<file path="src/rtl/branch_resolve_unit_pkg.sv">
// branch_resolve_unit_pkg
// Shared definitions for the branch resolve unit and its branch history table:
//   - RISC-V conditional-branch funct3 encodings (including the two reserved codes)
//   - 2-bit saturating counter type used by the BHT and its reset value
//   - bhtNext(): saturating counter step
package branch_resolve_unit_pkg;

  localparam logic [2:0] F3_BEQ  = 3'b000;
  localparam logic [2:0] F3_BNE  = 3'b001;
  localparam logic [2:0] F3_RSV2 = 3'b010;
  localparam logic [2:0] F3_RSV3 = 3'b011;
  localparam logic [2:0] F3_BLT  = 3'b100;
  localparam logic [2:0] F3_BGE  = 3'b101;
  localparam logic [2:0] F3_BLTU = 3'b110;
  localparam logic [2:0] F3_BGEU = 3'b111;

  typedef logic [1:0] bhtCtr_t;

  // Weakly not-taken.
  localparam bhtCtr_t BHT_CTR_RESET = 2'b01;

  // Saturates at 0 and 3 so a long run never wraps the prediction.
  function automatic bhtCtr_t bhtNext(input bhtCtr_t ctr, input logic taken);
    bhtCtr_t res;
    res = ctr;
    if (taken && ctr != 2'b11) res = ctr + 2'b01;
    if (!taken && ctr != 2'b00) res = ctr - 2'b01;
    return res;
  endfunction

endpackage

</file>
<file path="src/rtl/branch_bht.sv">
// branch_bht
// Branch history table of 2-bit saturating counters, indexed by pc[IDX_W+1:2].
// Ports:
//   clk, rst_n          clock, asynchronous active-low reset (all counters -> BHT_CTR_RESET)
//   lookupPc            combinational lookup address
//   lookupTaken         prediction for lookupPc (counter >= 2), pre-update value
//   updateEn            write strobe, applied on the rising edge
//   updatePc            address of the resolved branch
//   updateTaken         resolved direction (+1 taken, -1 not taken, saturating)
module branch_bht
  import branch_resolve_unit_pkg::*;
#(
  parameter int XLEN      = 32,
  parameter int BHT_DEPTH = 64
) (
  input  logic            clk,
  input  logic            rst_n,
  input  logic [XLEN-1:0] lookupPc,
  output logic            lookupTaken,
  input  logic            updateEn,
  input  logic [XLEN-1:0] updatePc,
  input  logic            updateTaken
);

  localparam int IDX_W = $clog2(BHT_DEPTH);

  bhtCtr_t          ctr [BHT_DEPTH];
  logic [IDX_W-1:0] lookupIdx;
  logic [IDX_W-1:0] updateIdx;
  logic             unusedPcBits;

  assign lookupIdx = lookupPc[IDX_W+1:2];
  assign updateIdx = updatePc[IDX_W+1:2];

  // Instructions are word aligned and the table aliases above the index bits.
  assign unusedPcBits = ^{lookupPc[XLEN-1:IDX_W+2], lookupPc[1:0],
                          updatePc[XLEN-1:IDX_W+2], updatePc[1:0]};

  // Read straight from the array: no write bypass, so a same-cycle update of
  // the looked-up entry is only visible from the next cycle on.
  assign lookupTaken = ctr[lookupIdx][1];

  always_ff @(posedge clk or negedge rst_n) begin
    if (!rst_n) begin
      for (int i = 0; i < BHT_DEPTH; i++) ctr[i] <= BHT_CTR_RESET;
    end else if (updateEn) begin
      ctr[updateIdx] <= bhtNext(ctr[updateIdx], updateTaken);
    end
  end

endmodule

</file>
<file path="src/rtl/branch_resolve_unit.sv">
// branch_resolve_unit
// Resolves RISC-V conditional branches, JAL and JALR one cycle after acceptance,
// flags mispredictions with a single-cycle redirect pulse and trains a BHT.
// Optional feature macro: BRANCH_STATS_EN (adds stat_branches / stat_mispredicts).
// Ports:
//   clk, rst_n                       clock, asynchronous active-low reset
//   in_valid/in_ready                request handshake
//   in_pc, in_rs1, in_rs2, in_imm    request PC, operands, sign-extended offset
//   in_funct3, in_is_jal, in_is_jalr branch condition / jump kind
//   in_pred_taken, in_pred_target    fetch-stage prediction being checked
//   out_valid/out_ready              result handshake
//   out_taken, out_link              resolved direction, pc+4
//   out_illegal, out_misalign        reserved funct3, taken target with bit[1] set
//   redirect_valid, redirect_pc      one-cycle mispredict pulse and correct next PC
//   flush                            kill the held result and any request accepted this cycle
//   pred_pc, pred_taken              combinational BHT lookup for fetch
//   stat_branches, stat_mispredicts  (BRANCH_STATS_EN only) wrapping event counters
//
// Handshake: a transfer happens on a rising edge where valid & ready are both
// high. in_ready = !out_valid | out_ready, so a new request may be taken in the
// same cycle the held result drains. While out_valid & !out_ready all out_*
// and redirect_pc are held stable; redirect_valid is asserted only in the first
// cycle a result is visible and never again while it is stalled.
module branch_resolve_unit
  import branch_resolve_unit_pkg::*;
#(
  parameter int XLEN      = 32,
  parameter int BHT_DEPTH = 64
) (
  input  logic            clk,
  input  logic            rst_n,
  input  logic            in_valid,
  output logic            in_ready,
  input  logic [XLEN-1:0] in_pc,
  input  logic [XLEN-1:0] in_rs1,
  input  logic [XLEN-1:0] in_rs2,
  input  logic [XLEN-1:0] in_imm,
  input  logic [2:0]      in_funct3,
  input  logic            in_is_jal,
  input  logic            in_is_jalr,
  input  logic            in_pred_taken,
  input  logic [XLEN-1:0] in_pred_target,
  output logic            out_valid,
  input  logic            out_ready,
  output logic            out_taken,
  output logic [XLEN-1:0] out_link,
  output logic            out_illegal,
  output logic            out_misalign,
  output logic            redirect_valid,
  output logic [XLEN-1:0] redirect_pc,
  input  logic            flush,
  input  logic [XLEN-1:0] pred_pc,
  output logic            pred_taken
`ifdef BRANCH_STATS_EN
  ,
  output logic [31:0]     stat_branches,
  output logic [31:0]     stat_mispredicts
`endif
);

  logic            accept;
  logic            isJump;
  logic            illegal;
  logic            condTrue;
  logic            taken;
  logic            misalign;
  logic            mispredict;
  logic            doRedirect;
  logic            bhtUpdate;
  logic [XLEN-1:0] jalrSum;
  logic [XLEN-1:0] target;
  logic [XLEN-1:0] link;
  logic [XLEN-1:0] nextPc;

  assign in_ready = !out_valid || out_ready;
  assign accept   = in_valid && in_ready;

  always_comb begin
    condTrue = 1'b0;
    case (in_funct3)
      F3_BEQ:  condTrue = (in_rs1 == in_rs2);
      F3_BNE:  condTrue = (in_rs1 != in_rs2);
      F3_BLT:  condTrue = ($signed(in_rs1) <  $signed(in_rs2));
      F3_BGE:  condTrue = ($signed(in_rs1) >= $signed(in_rs2));
      F3_BLTU: condTrue = (in_rs1 <  in_rs2);
      F3_BGEU: condTrue = (in_rs1 >= in_rs2);
      default: condTrue = 1'b0;
    endcase
  end

  // funct3 is don't-care for jumps; JALR wins when both jump flags are set.
  assign isJump   = in_is_jal || in_is_jalr;
  assign illegal  = !isJump && (in_funct3 == F3_RSV2 || in_funct3 == F3_RSV3);
  assign taken    = isJump || condTrue;

  assign jalrSum  = in_rs1 + in_imm;
  assign link     = in_pc + XLEN'(4);
  assign target   = in_is_jalr ? {jalrSum[XLEN-1:1], 1'b0} : in_pc + in_imm;
  assign nextPc   = taken ? target : link;
  assign misalign = taken && target[1];

  assign mispredict = (taken != in_pred_taken) || (taken && (target != in_pred_target));
  // Faulting results are left to the exception path, not to a fetch redirect.
  assign doRedirect = mispredict && !illegal && !misalign;

  // Training is independent of flush: the direction was really resolved.
  assign bhtUpdate  = accept && !isJump && !illegal;

  branch_bht #(
    .XLEN      (XLEN),
    .BHT_DEPTH (BHT_DEPTH)
  ) u_bht (
    .clk         (clk),
    .rst_n       (rst_n),
    .lookupPc    (pred_pc),
    .lookupTaken (pred_taken),
    .updateEn    (bhtUpdate),
    .updatePc    (in_pc),
    .updateTaken (taken)
  );

  always_ff @(posedge clk or negedge rst_n) begin
    if (!rst_n) begin
      out_valid      <= 1'b0;
      out_taken      <= 1'b0;
      out_link       <= '0;
      out_illegal    <= 1'b0;
      out_misalign   <= 1'b0;
      redirect_valid <= 1'b0;
      redirect_pc    <= '0;
    end else begin
      // Default low makes the redirect a single pulse even during a stall.
      redirect_valid <= 1'b0;
      if (accept && !flush) begin
        out_valid      <= 1'b1;
        out_taken      <= taken;
        out_link       <= link;
        out_illegal    <= illegal;
        out_misalign   <= misalign;
        redirect_valid <= doRedirect;
        redirect_pc    <= nextPc;
      end else if (flush || out_ready) begin
        out_valid <= 1'b0;
      end
    end
  end

`ifdef BRANCH_STATS_EN
  always_ff @(posedge clk or negedge rst_n) begin
    if (!rst_n) begin
      stat_branches    <= '0;
      stat_mispredicts <= '0;
    end else if (accept && !flush) begin
      stat_branches <= stat_branches + 32'd1;
      if (doRedirect) stat_mispredicts <= stat_mispredicts + 32'd1;
    end
  end
`endif

endmodule

</file>
<file path="config.mk">
export PLATFORM = ihp-sg13g2
export DESIGN_NAME = branch_resolve_unit
export DESIGN_NICKNAME = d
export VERILOG_FILES = /design/src/rtl/branch_resolve_unit_pkg.sv /design/src/rtl/branch_bht.sv /design/src/rtl/branch_resolve_unit.sv
export SDC_FILE = /design/constraint.sdc
export NUM_CORES = 1
export LEC_CHECK = 0
export BUFFER_PORTS_ARGS = -buffer_cell sg13g2_buf_2
export CAP_MARGIN = 15
export CORE_AREA = 18 18 299 302
export CTS_CLUSTER_DIAMETER = 120
export DETAILED_ROUTE_END_ITERATION = 10
export DIE_AREA = 0 0 317 320
export PLACE_DENSITY = 0.64
export SETUP_SLACK_MARGIN = 0.4
export SLEW_MARGIN = 20
export SYNTH_ARGS = -nofsm -noshare
export SYNTH_HDL_FRONTEND = slang
export SYNTH_SLANG_ARGS = --single-unit
</file>
<file path="constraint.sdc">
create_clock -name clk -period 7.4 [get_ports clk]
set_input_delay 0.74 -clock clk [delete_from_list [all_inputs] [get_ports clk]]
set_output_delay 0.74 -clock clk [all_outputs]
set_load 0.02 [all_outputs]
</file>
==> out/metrics.yaml, run 1 <==
status:
  status: "finished, violations left"
  violations: "fanout limit"
detailed_routing:
  first_iter_violations: 1320
  vias: 16567
  dr.pass1.iters: 5
  drc_errors: 0
  wl_um: 83900
  ant_nets: 0
  routedWlPerCell_um: 35.5
  via_per_inst: 7.01
hold_path:
  hold_class: "reg2reg"
clock_network:
  cts-htree-levels: 5
  post-cts-setup-buffers: 0
  cts.sinks: 197
  clk_pin_slew_ps: 20
  cts_buffers: 49
  post_cts_resize_count: 0
  cts_tree: "done"
  clockBufferDepth: 3
  clockRootBuffer: "buf_16"
  clkLatencyLatePin_ps: 300
  holdBufCountCts: 0
synthesis:
  syn-num-nets: 2346
  ys_types: 36
  ys_seq_elements: 197
  ys_warn_count: 1
  synthCells: 2143
  netlist_area_mm2: 0.0312
  synth.area.top_cells: "dfrbpq_1 31%, mux2_1 9.8%, mux4_1 6.8%, xnor2_1 6.0%, nand2_1 5.4%"
  yosysSeqAreaShare_pct: 30.9
  synth_top_area_cell: "dfrbpq_1"
  synth.avg_cell_area_um2: 14.6
  synth_ff_type: "dfrbpq_1"
  yosysTopAreaCellShare_pct: 30.9
placed_design:
  routabilityCongestion: 0.541
  dp_hpwl_um: 71200
  place_ws_ps: 2990
  portBuffers: 247
global_routing:
  grt_pass1_wl_um: 122000
  grt-ovfl-total: 0
  grt_pass1_vias: 15874
  antenna_found_initial: 0
  grt_usage_pct: 10.5
  grt_max_degree: 17
timing:
  rsz0062_at_grt: "false"
  slew_viol_final: 0
  fin_crit_ps: 4160
  setup_viol: 0
  clock.fmax_mhz: 240
  worst_slack_ps: 3240
  hold_violations: 0
  maxSlewHeadroom_pct: 72.5
  setup-tns-final_ps: 0
  drv_fanout: 1
  period_share_pct: 56.3
  tightestPinTransition_ps: 689
  finClkSkew_ps: 20.8
layout:
  multi_input_area_mm2: 0.0191
  regArea_mm2: 0.00965
  nets: 2564
  area_growth_pct: 11.8
  fillCellCount: 4736
  drive_above_1_share_pct: 13.0
  antenna_cells: 0
floorplan:
  dieArea_mm2: 0.101
  nWellTaps: 0
  die_w_um: 317
  num_rows: 74
  ioPinCount: 274
  initial_core_util_pct: 39.8
  fp.dieH_um: 320
  coreArea_mm2: 0.0784
critical_path:
  arrival_ps: 4340
  required_ps: 7570
  worst_setup_path_start_kind: "input port"
  worst-path-max-fanout: 8
  crit_path_end_kind: "register"
  crit_type: "in2reg"
pwr:
  finalPower_mw: 3.70
  powerDensity_mw_per_mm2: 106
  irDropWorstVdd_v: 0.00207
  p_leak_nw: 2920
job:
  drv_cap: 0
-- where the power goes --
part	switching [mW]	internal, mW
clock	0.389	0.961
sequential	0.0406	1.58
combinational	0.430	0.302
total	0.859	2.84
-- cells by family after synthesis --
logic type | count (synthesis) | share of synthesized area (%)
xor gates and xnor gates | 187 | 8.70
DFF | 197 | 30.9
and+or+nand+nor | 805 | 22.7
buffers and inverters | 330 | 7.96
muxes | 224 | 16.6
AOI/OAI and AO/OA | 400 | 13.1
-- Yosys cell counts, types with 26 or more instances --
master,instances
a221oi_1,54
buf_1,201
dfrbpq_1,197
a21oi_1,104
xnor2_1,128
nand2b_1,50
nand4_1,31
a22oi_1,35
inv_1,75
nor3_1,53
a21o_1,26
mux2_1,168
and2_1,40
o21ai_1,179
buf_2,42
or2_1,37
mux4_1,56
nand3_1,67
nor2_1,156
nor2b_1,32
nand2_1,232
xor2_1,59
-- final cells by class --
class	instances	share of cell area [%]
clock buffers	49	6.37
flip-flops and latches	197	27.7
multi-input cells	1616	54.6
clock inverters	5	0.0780
repair buffers	420	10.0
inverters	77	1.23
-- metrics by stage --
| step | hold slack (ps) | util [%] | cells | instance area, um2 |
|---|---|---|---|---|
| 2_1_floorplan | 299 | - | 2143 | 31200 |
| 3_3_place_gp | 272 | 41.6 | 2310 | 32600 |
| 3_5_place_dp | 275 | 41.6 | 2310 | 32600 |
| 4_1_cts | 282 | 44.5 | 2364 | 34900 |
| 5_1_grt | 294 | 44.5 | 2364 | 34900 |
| 6_report | 280 | 44.5 | 2364 | 34900 |
-- worst paths after layout --
path | startpoint | endpoint | slack [ps] | depth (start not counted)
min reg2reg | redirect_pc[21] | redirect_pc[21] | 280 | 2
max | in_rs1[28] | u_bht.ctr[71] | 3240 | 17
min | redirect_pc[21] | redirect_pc[21] | 280 | 2
max reg2reg | out_valid | u_bht.ctr[16] | 4990 | 7
max in group asynchronous | rst_n | out_illegal | 5580 | 5
min in group asynchronous | rst_n | u_bht.ctr[63] | 720 | 1
-- cells in the final DEF, fill, tap and decap left out, drive strengths merged --
master | synthesis | final
nor3 | 55 | 55
nand3 | 67 | 67
nand2 | 232 | 232
a21oi | 106 | 106
nor4 | 27 | 27
and2 | 40 | 40
buf | 253 | 469
o21ai | 179 | 179
a221oi | 54 | 54
inv | 77 | 82
nand2b | 50 | 50
a22oi | 35 | 35
mux2 | 168 | 168
and4 | 16 | 16
nand4 | 31 | 31
or2 | 37 | 37
dfrbpq | 197 | 197
nor2 | 159 | 159
or3 | 15 | 15
or4 | 13 | 13
xnor2 | 128 | 128
a21o | 26 | 26
nor2b | 32 | 32
and3 | 13 | 13
mux4 | 56 | 56
nand3b | 18 | 18
xor2 | 59 | 59
-- flip-flops by register name, indices dropped and copies added, names as in the netlist --
register	count
out_illegal	1
out_link	32
out_misalign	1
out_taken	1
out_valid	1
redirect_pc	32
redirect_valid	1
u_bht.ctr	128
-- routing by layer --
layer / routed length, um / vias to the layer above / part of all wire [%] / GRT usage (%)
Metal5: 58 / - / 0.069 / 0
Metal4: 4800 / 6 / 5.7 / 0.270
Metal3: 34900 / 658 / 42 / 15.6
Metal2: 44100 / 7813 / 53 / 27.6
Metal1: - / 8090 / - / -
-- worst max-delay path, cell delays in order --
cell and delay, ps:
buf_2 120, xnor2_1 120, nand4_1 160, or4_1 260, nor3_1 270, and4_1 230, o21ai_1 110, and3_1 130
a221oi_1 130, nor2_1 80, xor2_1 100, a221oi_1 560, a21oi_1 590, buf_1 210, buf_1 160, buf_1 190
mux2_1 160
Note: power is estimated with default switching activity, not from simulation.
==> inputs of run 2 (changes only) <==
- ABC_AREA: default -> 1
- CORE_AREA: 18 18 299 302 -> 18 18 279 282
- DIE_AREA: 0 0 317 320 -> 0 0 297 300
- PLACE_DENSITY: 0.64 -> 0.68
- clock period: 7.4 -> 3.59 ns (I/O delays scaled with it)
==> run 2 against run 1 <==
The run still ends with fanout limit unresolved. Clock skew shrank 8.0 ps. Clock power grew 52%. Cell area shrank 8.0%. Critical path depth grew 24. Register-to-register slack lost 3500 ps. Wire length shrank 11%. Sequential share of layout area grew 2.4 points. First-iteration DRC count shrank 18%. Core utilization grew 2.7 points. Hold slack lost 180 ps. Critical endpoint is now redirect_valid. Largest cell class unchanged.
==> out/metrics.yaml, run 2 <==
pwr:
  swShare_pct: 23.7  # +0.47 points
  powerDensity_mw_per_mm2: 208  # +96%
  comb_power_share_pct: 18.7  # -1.1 points
  p_leak_nw: 2400  # -18%
  p_seq_share_pct: 50.5  # +6.8 points
  irDropWorstVdd_v: 0.00655  # +220%
  p_sw_mw: 1.58  # +84%
  power.internal_mw: 5.10  # +80%
  clkPwrFrac_pct: 30.7  # -5.8 points
clock_network:
  cts_buffers: 49  # unchanged
  clockRootBuffer: "buf_8"
  clockBufferDepth: 3  # unchanged
  clkLatencyLatePin_ps: 380  # +80 ps
  cts.sinks: 197  # unchanged
  cts-htree-levels: 5  # unchanged
  cts_tree: "done"
  clk_pin_slew_ps: 30  # about the same
floorplan:
  num_rows: 69  # -6.8%
  initial_core_util_pct: 39.5  # -0.27 points
  coreArea_mm2: 0.0680  # -13%
  die_w_um: 297  # -6.3%
  ioPinCount: 274  # unchanged
  dieArea_mm2: 0.0891  # -12%
  fp.dieH_um: 300  # -6.3%
  nWellTaps: 0  # unchanged
critical_path:
  crit_type: "in2reg"
  required_ps: 3840  # -3730 ps
  worst-path-max-fanout: 3  # -5
  arrival_ps: 3610  # -730 ps
  max_stage_delay_ps: 130  # -460 ps
  crit_path_end_kind: "register"
  worst_setup_path_start_kind: "input port"
  slowest_stage: "nand3_1"
  cp_common_cell: "nand2_2"
global_routing:
  grt_pass1_wl_um: 110000  # -10%
  antenna_found_initial: 0  # unchanged
  grt-ovfl-total: 0  # unchanged
  grt_max_degree: 17  # unchanged
  grt_pass1_vias: 15809  # -0.41%
  grt_usage_pct: 10.5  # -0.021 points
synthesis:
  yosysSeqAreaShare_pct: 35.9  # +5.0 points
  ys_warn_count: 1  # unchanged
  synth_commonest_cells: "375 x nand2_1, 365 x inv_1, 270 x nor2_1"
  synth.area.top_cells: "dfrbpq_1 36%, nand2_1 10%, a21oi_1 7.9%, inv_1 7.4%, nor2_1 7.3%"
  synth_ff_type: "dfrbpq_1"
  synth_top_area_cell: "dfrbpq_1"
  ys_types: 35  # -2.8%
  ys_seq_elements: 197  # unchanged
  synthCells: 2208  # +3.0%
  netlist_area_mm2: 0.0269  # -14%
  yosysMostFrequentCell: "nand2_1"
  synth.avg_cell_area_um2: 12.2  # -16%
  syn-num-nets: 2411  # +2.8%
  yosysTopAreaCellShare_pct: 35.9  # +5.0 points
timing:
  period_share_pct: 93.5
  timing.hold.ws_ps: 102  # -177 ps
  fin_crit_ps: 3360
  worst_slack_ps: 233  # -3000 ps
  clock.fmax_mhz: 298
  slew_viol_final: 0  # unchanged
  finClkSkew_ps: 12.9  # -7.95 ps
  setup_viol: 0  # unchanged
  drv_fanout: 1  # unchanged
  hold_violations: 0  # unchanged
  tightestPinTransition_ps: 730  # +41.0 ps
  maxSlewHeadroom_pct: 70.9  # -1.6 points
  rsz0062_at_grt: "true"
placed_design:
  routabilityCongestion: 0.587  # +8.5%
  place_ws_ps: -97.0  # -3090 ps
  dp_hpwl_um: 59400  # -17%
  portBuffers: 247  # unchanged
job:
  drv_cap: 0  # unchanged
layout:
  drive_above_1_share_pct: 17.3  # +4.4 points
  largest_reg_flops: 128  # unchanged
  top_register: "u_bht.ctr"
  final_cell_mix: "368 x inv_1, 366 x nand2_1, 293 x buf_1"
  antenna_cells: 0  # unchanged
  layout_commonest_cell: "inv_1"
  nets: 2934  # +14%
  area_growth_pct: 19.6
  reg.largest.list: "u_bht.ctr (128), out_link (32), redirect_pc (32)"
  fillCellCount: 4189  # -12%
detailed_routing:
  dr.pass1.iters: 5  # unchanged
  via_per_inst: 6.09  # -13%
  vias: 16658  # +0.55%
  wl_um: 74500  # -11%
  first_iter_violations: 1083  # -18%
  drc_errors: 0  # unchanged
  routedWlPerCell_um: 27.2  # -23%
  ant_nets: 0  # unchanged
status:
  violations: "fanout limit"
  status: "finished, violations left"
hold_path:
  hold_class: "in2reg"
-- run 2: cell count changes after synthesis, moves of 73 or more --
cell     before  now
a21oi_1     104  235
buf_1       201   63
inv_1        75  365
mux2_1      168   12
nand2_1     232  375
nor2_1      156  270
o21ai_1     179  106
xnor2_1     128   34
-- run 2: layout make-up --
| cell class | count | area, um2 | share of cell area, % |
|---|---|---|---|
| multi-input cells | 1533 | 14000 | 43.7 |
| clock inverters | 5 | 27.2 | 0.0848 |
| inverters | 395 | 2260 | 7.03 |
| flip-flops and latches | 197 | 9650 | 30.1 |
| clock buffers | 49 | 1500 | 4.68 |
| repair buffers | 555 | 4630 | 14.4 |
-- run 2: metal layers --
metal | global-route usage [%] | up-vias | part of all wire, % | wire, um
Metal5 | 0 | - | 0.12 | 92
Metal4 | 0.330 | 11 | 5.8 | 4320
Metal3 | 17.0 | 689 | 45 | 33200
Metal2 | 25.7 | 7665 | 50 | 36900
Metal1 | - | 8293 | - | -
-- run 2: critical path: cells and delay by family --
family                 cells  cell delay [ps]
and+or+nand+nor           35             2880
buffers and inverters      4              240
AOI/OAI and AO/OA          2              120
-- run 2: final timing paths --
| check | cells past startpoint | from | slack (ps) | endpoint |
|---|---|---|---|---|
| max in group asynchronous | 5 | rst_n | 2330 | u_bht.ctr[94] |
| hold reg to reg | 2 | redirect_pc[6] | 290 | redirect_pc[6] |
| min in group asynchronous | 2 | rst_n | 430 | u_bht.ctr[20] |
| setup reg to reg | 10 | u_bht.ctr[117] | 1530 | u_bht.ctr[23] |
| hold / removal | 2 | flush | 100 | out_valid |
| setup / recovery | 41 | in_imm[0] | 230 | redirect_valid |
-- run 2: kinds of logic after synthesis --
logic type	after synthesis	share of synthesized area [%]
AO/OA/AOI/OAI	472	17.2
flip-flops	197	35.9
XOR/XNOR	43	2.32
multiplexers	12	0.811
buffers and inverters	478	12.1
AND/OR/NAND/NOR	1006	31.6
-- run 2: power by group through the flow --
stage | Clock, mW | Sequential [mW] | Combinational, mW
6_report | 2.05 | 3.38 | 1.25
5_1_grt | 2.16 | 3.39 | 1.37
4_1_cts | 2.07 | 3.38 | 1.21
3_5_place_dp | 0 | 3.40 | 1.18
3_3_place_gp | 0 | 3.40 | 1.16
2_1_floorplan | 0 | 3.45 | 0.648
-- run 2: what timing repair did --
| item | 4_1_cts | 5_1_grt |
|---|---|---|
| setup buffers | 39 | 95 |
| endpoints found under the hold margin | 0 | 0 |
| gates resized for setup | 11 | 15 |
| endpoints found under the setup margin | 4 | 11 |
| hold buffers | 0 | 0 |
| pin swaps | 16 | 25 |
| gates cloned | 0 | 0 |
-- run 2: through the flow --
| stage | setup TNS [ps] | util [%] | power [mW] | cells | area [um2] |
|---|---|---|---|---|---|
| after floorplan | 0 | - | 4.10 | 2208 | 26900 |
| after global placement | -78.0 | 43.3 | 4.56 | 2546 | 29400 |
| after detailed placement | -220 | 43.3 | 4.59 | 2546 | 29400 |
| after CTS | 0 | 46.1 | 6.66 | 2639 | 31400 |
| after global routing | 0 | 47.2 | 6.93 | 2734 | 32100 |
| final | 0 | 47.2 | 6.68 | 2734 | 32100 |
==> inputs of run 3 (changes only) <==
- PLACE_DENSITY: 0.68 -> default
- REMOVE_ABC_BUFFERS: default -> 1
==> run 3 against run 2 <==
The flow still finishes with violations (fanout limit). Die area unchanged. Maximum frequency down 0.12%. Via count down 3.1%. Sequential cell count unchanged. Clock power about the same. Setup slack worse by 3.9 ps. Global-route usage about the same. Sequential share of layout area up 0.35 points. Critical path depth down 2. Core utilization down 0.55 points. Sequential power about the same.
==> out/metrics.yaml, run 3 (synthesized netlist as in run 2, its figures left out) <==
status:
  status: "finished, violations left"
  violations: "fanout limit"
job:
  drv_cap: 0  # unchanged
detailed_routing:
  dr.pass1.iters: 5  # unchanged
  ant_nets: 0  # unchanged
  routedWlPerCell_um: 27.3  # +0.35%
  vias: 16134  # -3.1%
  drc_errors: 0  # unchanged
  via_per_inst: 6.01  # -1.4%
  first_iter_violations: 1170  # +8.0%
  routed.top_layer: "Metal5"
  wl_um: 73400  # -1.5%
  metal3_length_um: 32400  # -2.3%
  wl_metal2_um: 37200  # +0.79%
  dr_wl_metal4_um: 3770  # -13%
pwr:
  finalPower_mw: 6.66  # -0.30%
  p_leak_nw: 2400  # about the same
  powerDensity_mw_per_mm2: 210  # +0.87%
  irDropWorstVdd_v: 0.00946  # +44%
critical_path:
  crit_buf_inv: 2  # -2
  crit_path_end_kind: "register"
  rrSetupSlack_ps: 1410  # -120 ps
  crit_path_start: "in_imm[0]"
  cp_common_cell: "nand2_2"
  slowest_stage: "nand3_1"
  required_ps: 3850  # about the same
  crit_type: "in2reg"
  r2r_start: "out_valid"
  max_stage_delay_ps: 130  # about the same
  critPathTopFamily: "simple AND/OR/NAND/NOR gates"
  arrival_ps: 3620  # about the same
  worst-path-max-fanout: 3  # unchanged
  worst_setup_path_start_kind: "input port"
floorplan:
  coreArea_mm2: 0.0680  # unchanged
  die_w_um: 297  # unchanged
  dieArea_mm2: 0.0891  # unchanged
  nWellTaps: 0  # unchanged
  fp.dieH_um: 300  # unchanged
  initial_core_util_pct: 39.5  # unchanged
  ioPinCount: 274  # unchanged
  num_rows: 69  # unchanged
global_routing:
  grt_pass1_wl_um: 110000  # -0.12%
  grt_pass1_vias: 15491  # -2.0%
  grt-ovfl-total: 0  # unchanged
  grt_max_degree: 17  # unchanged
  antenna_found_initial: 0  # unchanged
  grt_usage_pct: 10.6  # +0.046 points
layout:
  antenna_cells: 0  # unchanged
  nets: 2885  # -1.7%
  fillCellCount: 4298  # +2.6%
  drive_above_1_share_pct: 17.6  # +0.24 points
  top_register: "u_bht.ctr"
  area_growth_pct: 18.2
  reg.largest.list: "u_bht.ctr (128), out_link (32), redirect_pc (32)"
  final_area_mm2: 0.0317  # -1.2%
  final_cell_mix: "368 x nand2_1, 367 x inv_1, 266 x nor2_1"
  fin_cells: 2685  # -1.8%
  layout_commonest_cell: "nand2_1"
  largest_reg_flops: 128  # unchanged
timing:
  maxSlewHeadroom_pct: 63.8  # -7.0 points
  clock.fmax_mhz: 298  # -0.12%
  hold_violations: 0  # unchanged
  setup-tns-final_ps: 0  # unchanged
  fin_crit_ps: 3360  # +3.91 ps
  setup_viol: 0  # unchanged
  drv_fanout: 1  # unchanged
  tightestPinTransition_ps: 907  # +176 ps
  rsz0062_at_grt: "true"
  finClkSkew_ps: 14.9  # +2.03 ps
  worst_slack_ps: 229  # -3.91 ps
  slew_viol_final: 0  # unchanged
  period_share_pct: 93.6  # +0.11 points
clock_network:
  clockBufferDepth: 3  # unchanged
  clk_pin_slew_ps: 30  # about the same
  cts_buffers: 49  # unchanged
  cts-htree-levels: 5  # unchanged
  cts.sinks: 197  # unchanged
  cts_tree: "done"
  clockRootBuffer: "buf_8"
  clkLatencyLatePin_ps: 390  # about the same
hold_path:
  min_from: "flush"
  hold_class: "in2reg"
placed_design:
  dp.cells: 2587  # +1.6%
  dp_hpwl_um: 59600  # +0.39%
  portBuffers: 247  # unchanged
  place_ws_ps: -182  # -85.2 ps
  placed_area_mm2: 0.0297  # +0.90%
  routabilityCongestion: 0.577  # -1.8%
## run 3: repair_timing
item                       4_1_cts  5_1_grt
hold buffers                     0        0
pin swaps                       10       22
setup endpoints to repair        4       23
setup buffers                   27       17
gates resized for setup          6       23
## run 3: final cells by class
class / instances / area, um2 / area share (%)
inverter: 395 / 2260 / 7.13
multi-input combinational: 1533 / 14000 / 44.1
clock buffer: 49 / 1500 / 4.74
sequential: 197 / 9650 / 30.4
timing repair buffer: 506 / 4280 / 13.5
clock inverter: 5 / 27.2 / 0.0857
## run 3: final timing paths
check | end | depth (start not counted)
max | redirect_valid | 39
min | out_valid | 2
max reg2reg | u_bht.ctr[122] | 7
min reg2reg | out_link[1] | 2
max in group asynchronous | out_link[19] | 5
min in group asynchronous | u_bht.ctr[76] | 1
## run 3: metal layers
layer,up-vias,track usage (%)
Metal4,2,0.291
Metal1,8196,-
Metal5,-,0
Metal2,7362,26.2
Metal3,574,16.8
## run 3: report_power, final
group,switching (mW),internal [mW]
Clock,0.736,1.33
Combinational,0.740,0.485
Sequential,0.0910,3.28
## run 3: through the flow
stage / util (%) / hold slack [ps]
final: 46.7 / 94.0
after global placement: 43.7 / 279
after floorplan: - / 270
after global routing: 46.7 / 42.7
after detailed placement: 43.7 / 283
after CTS: 46.3 / 50.3
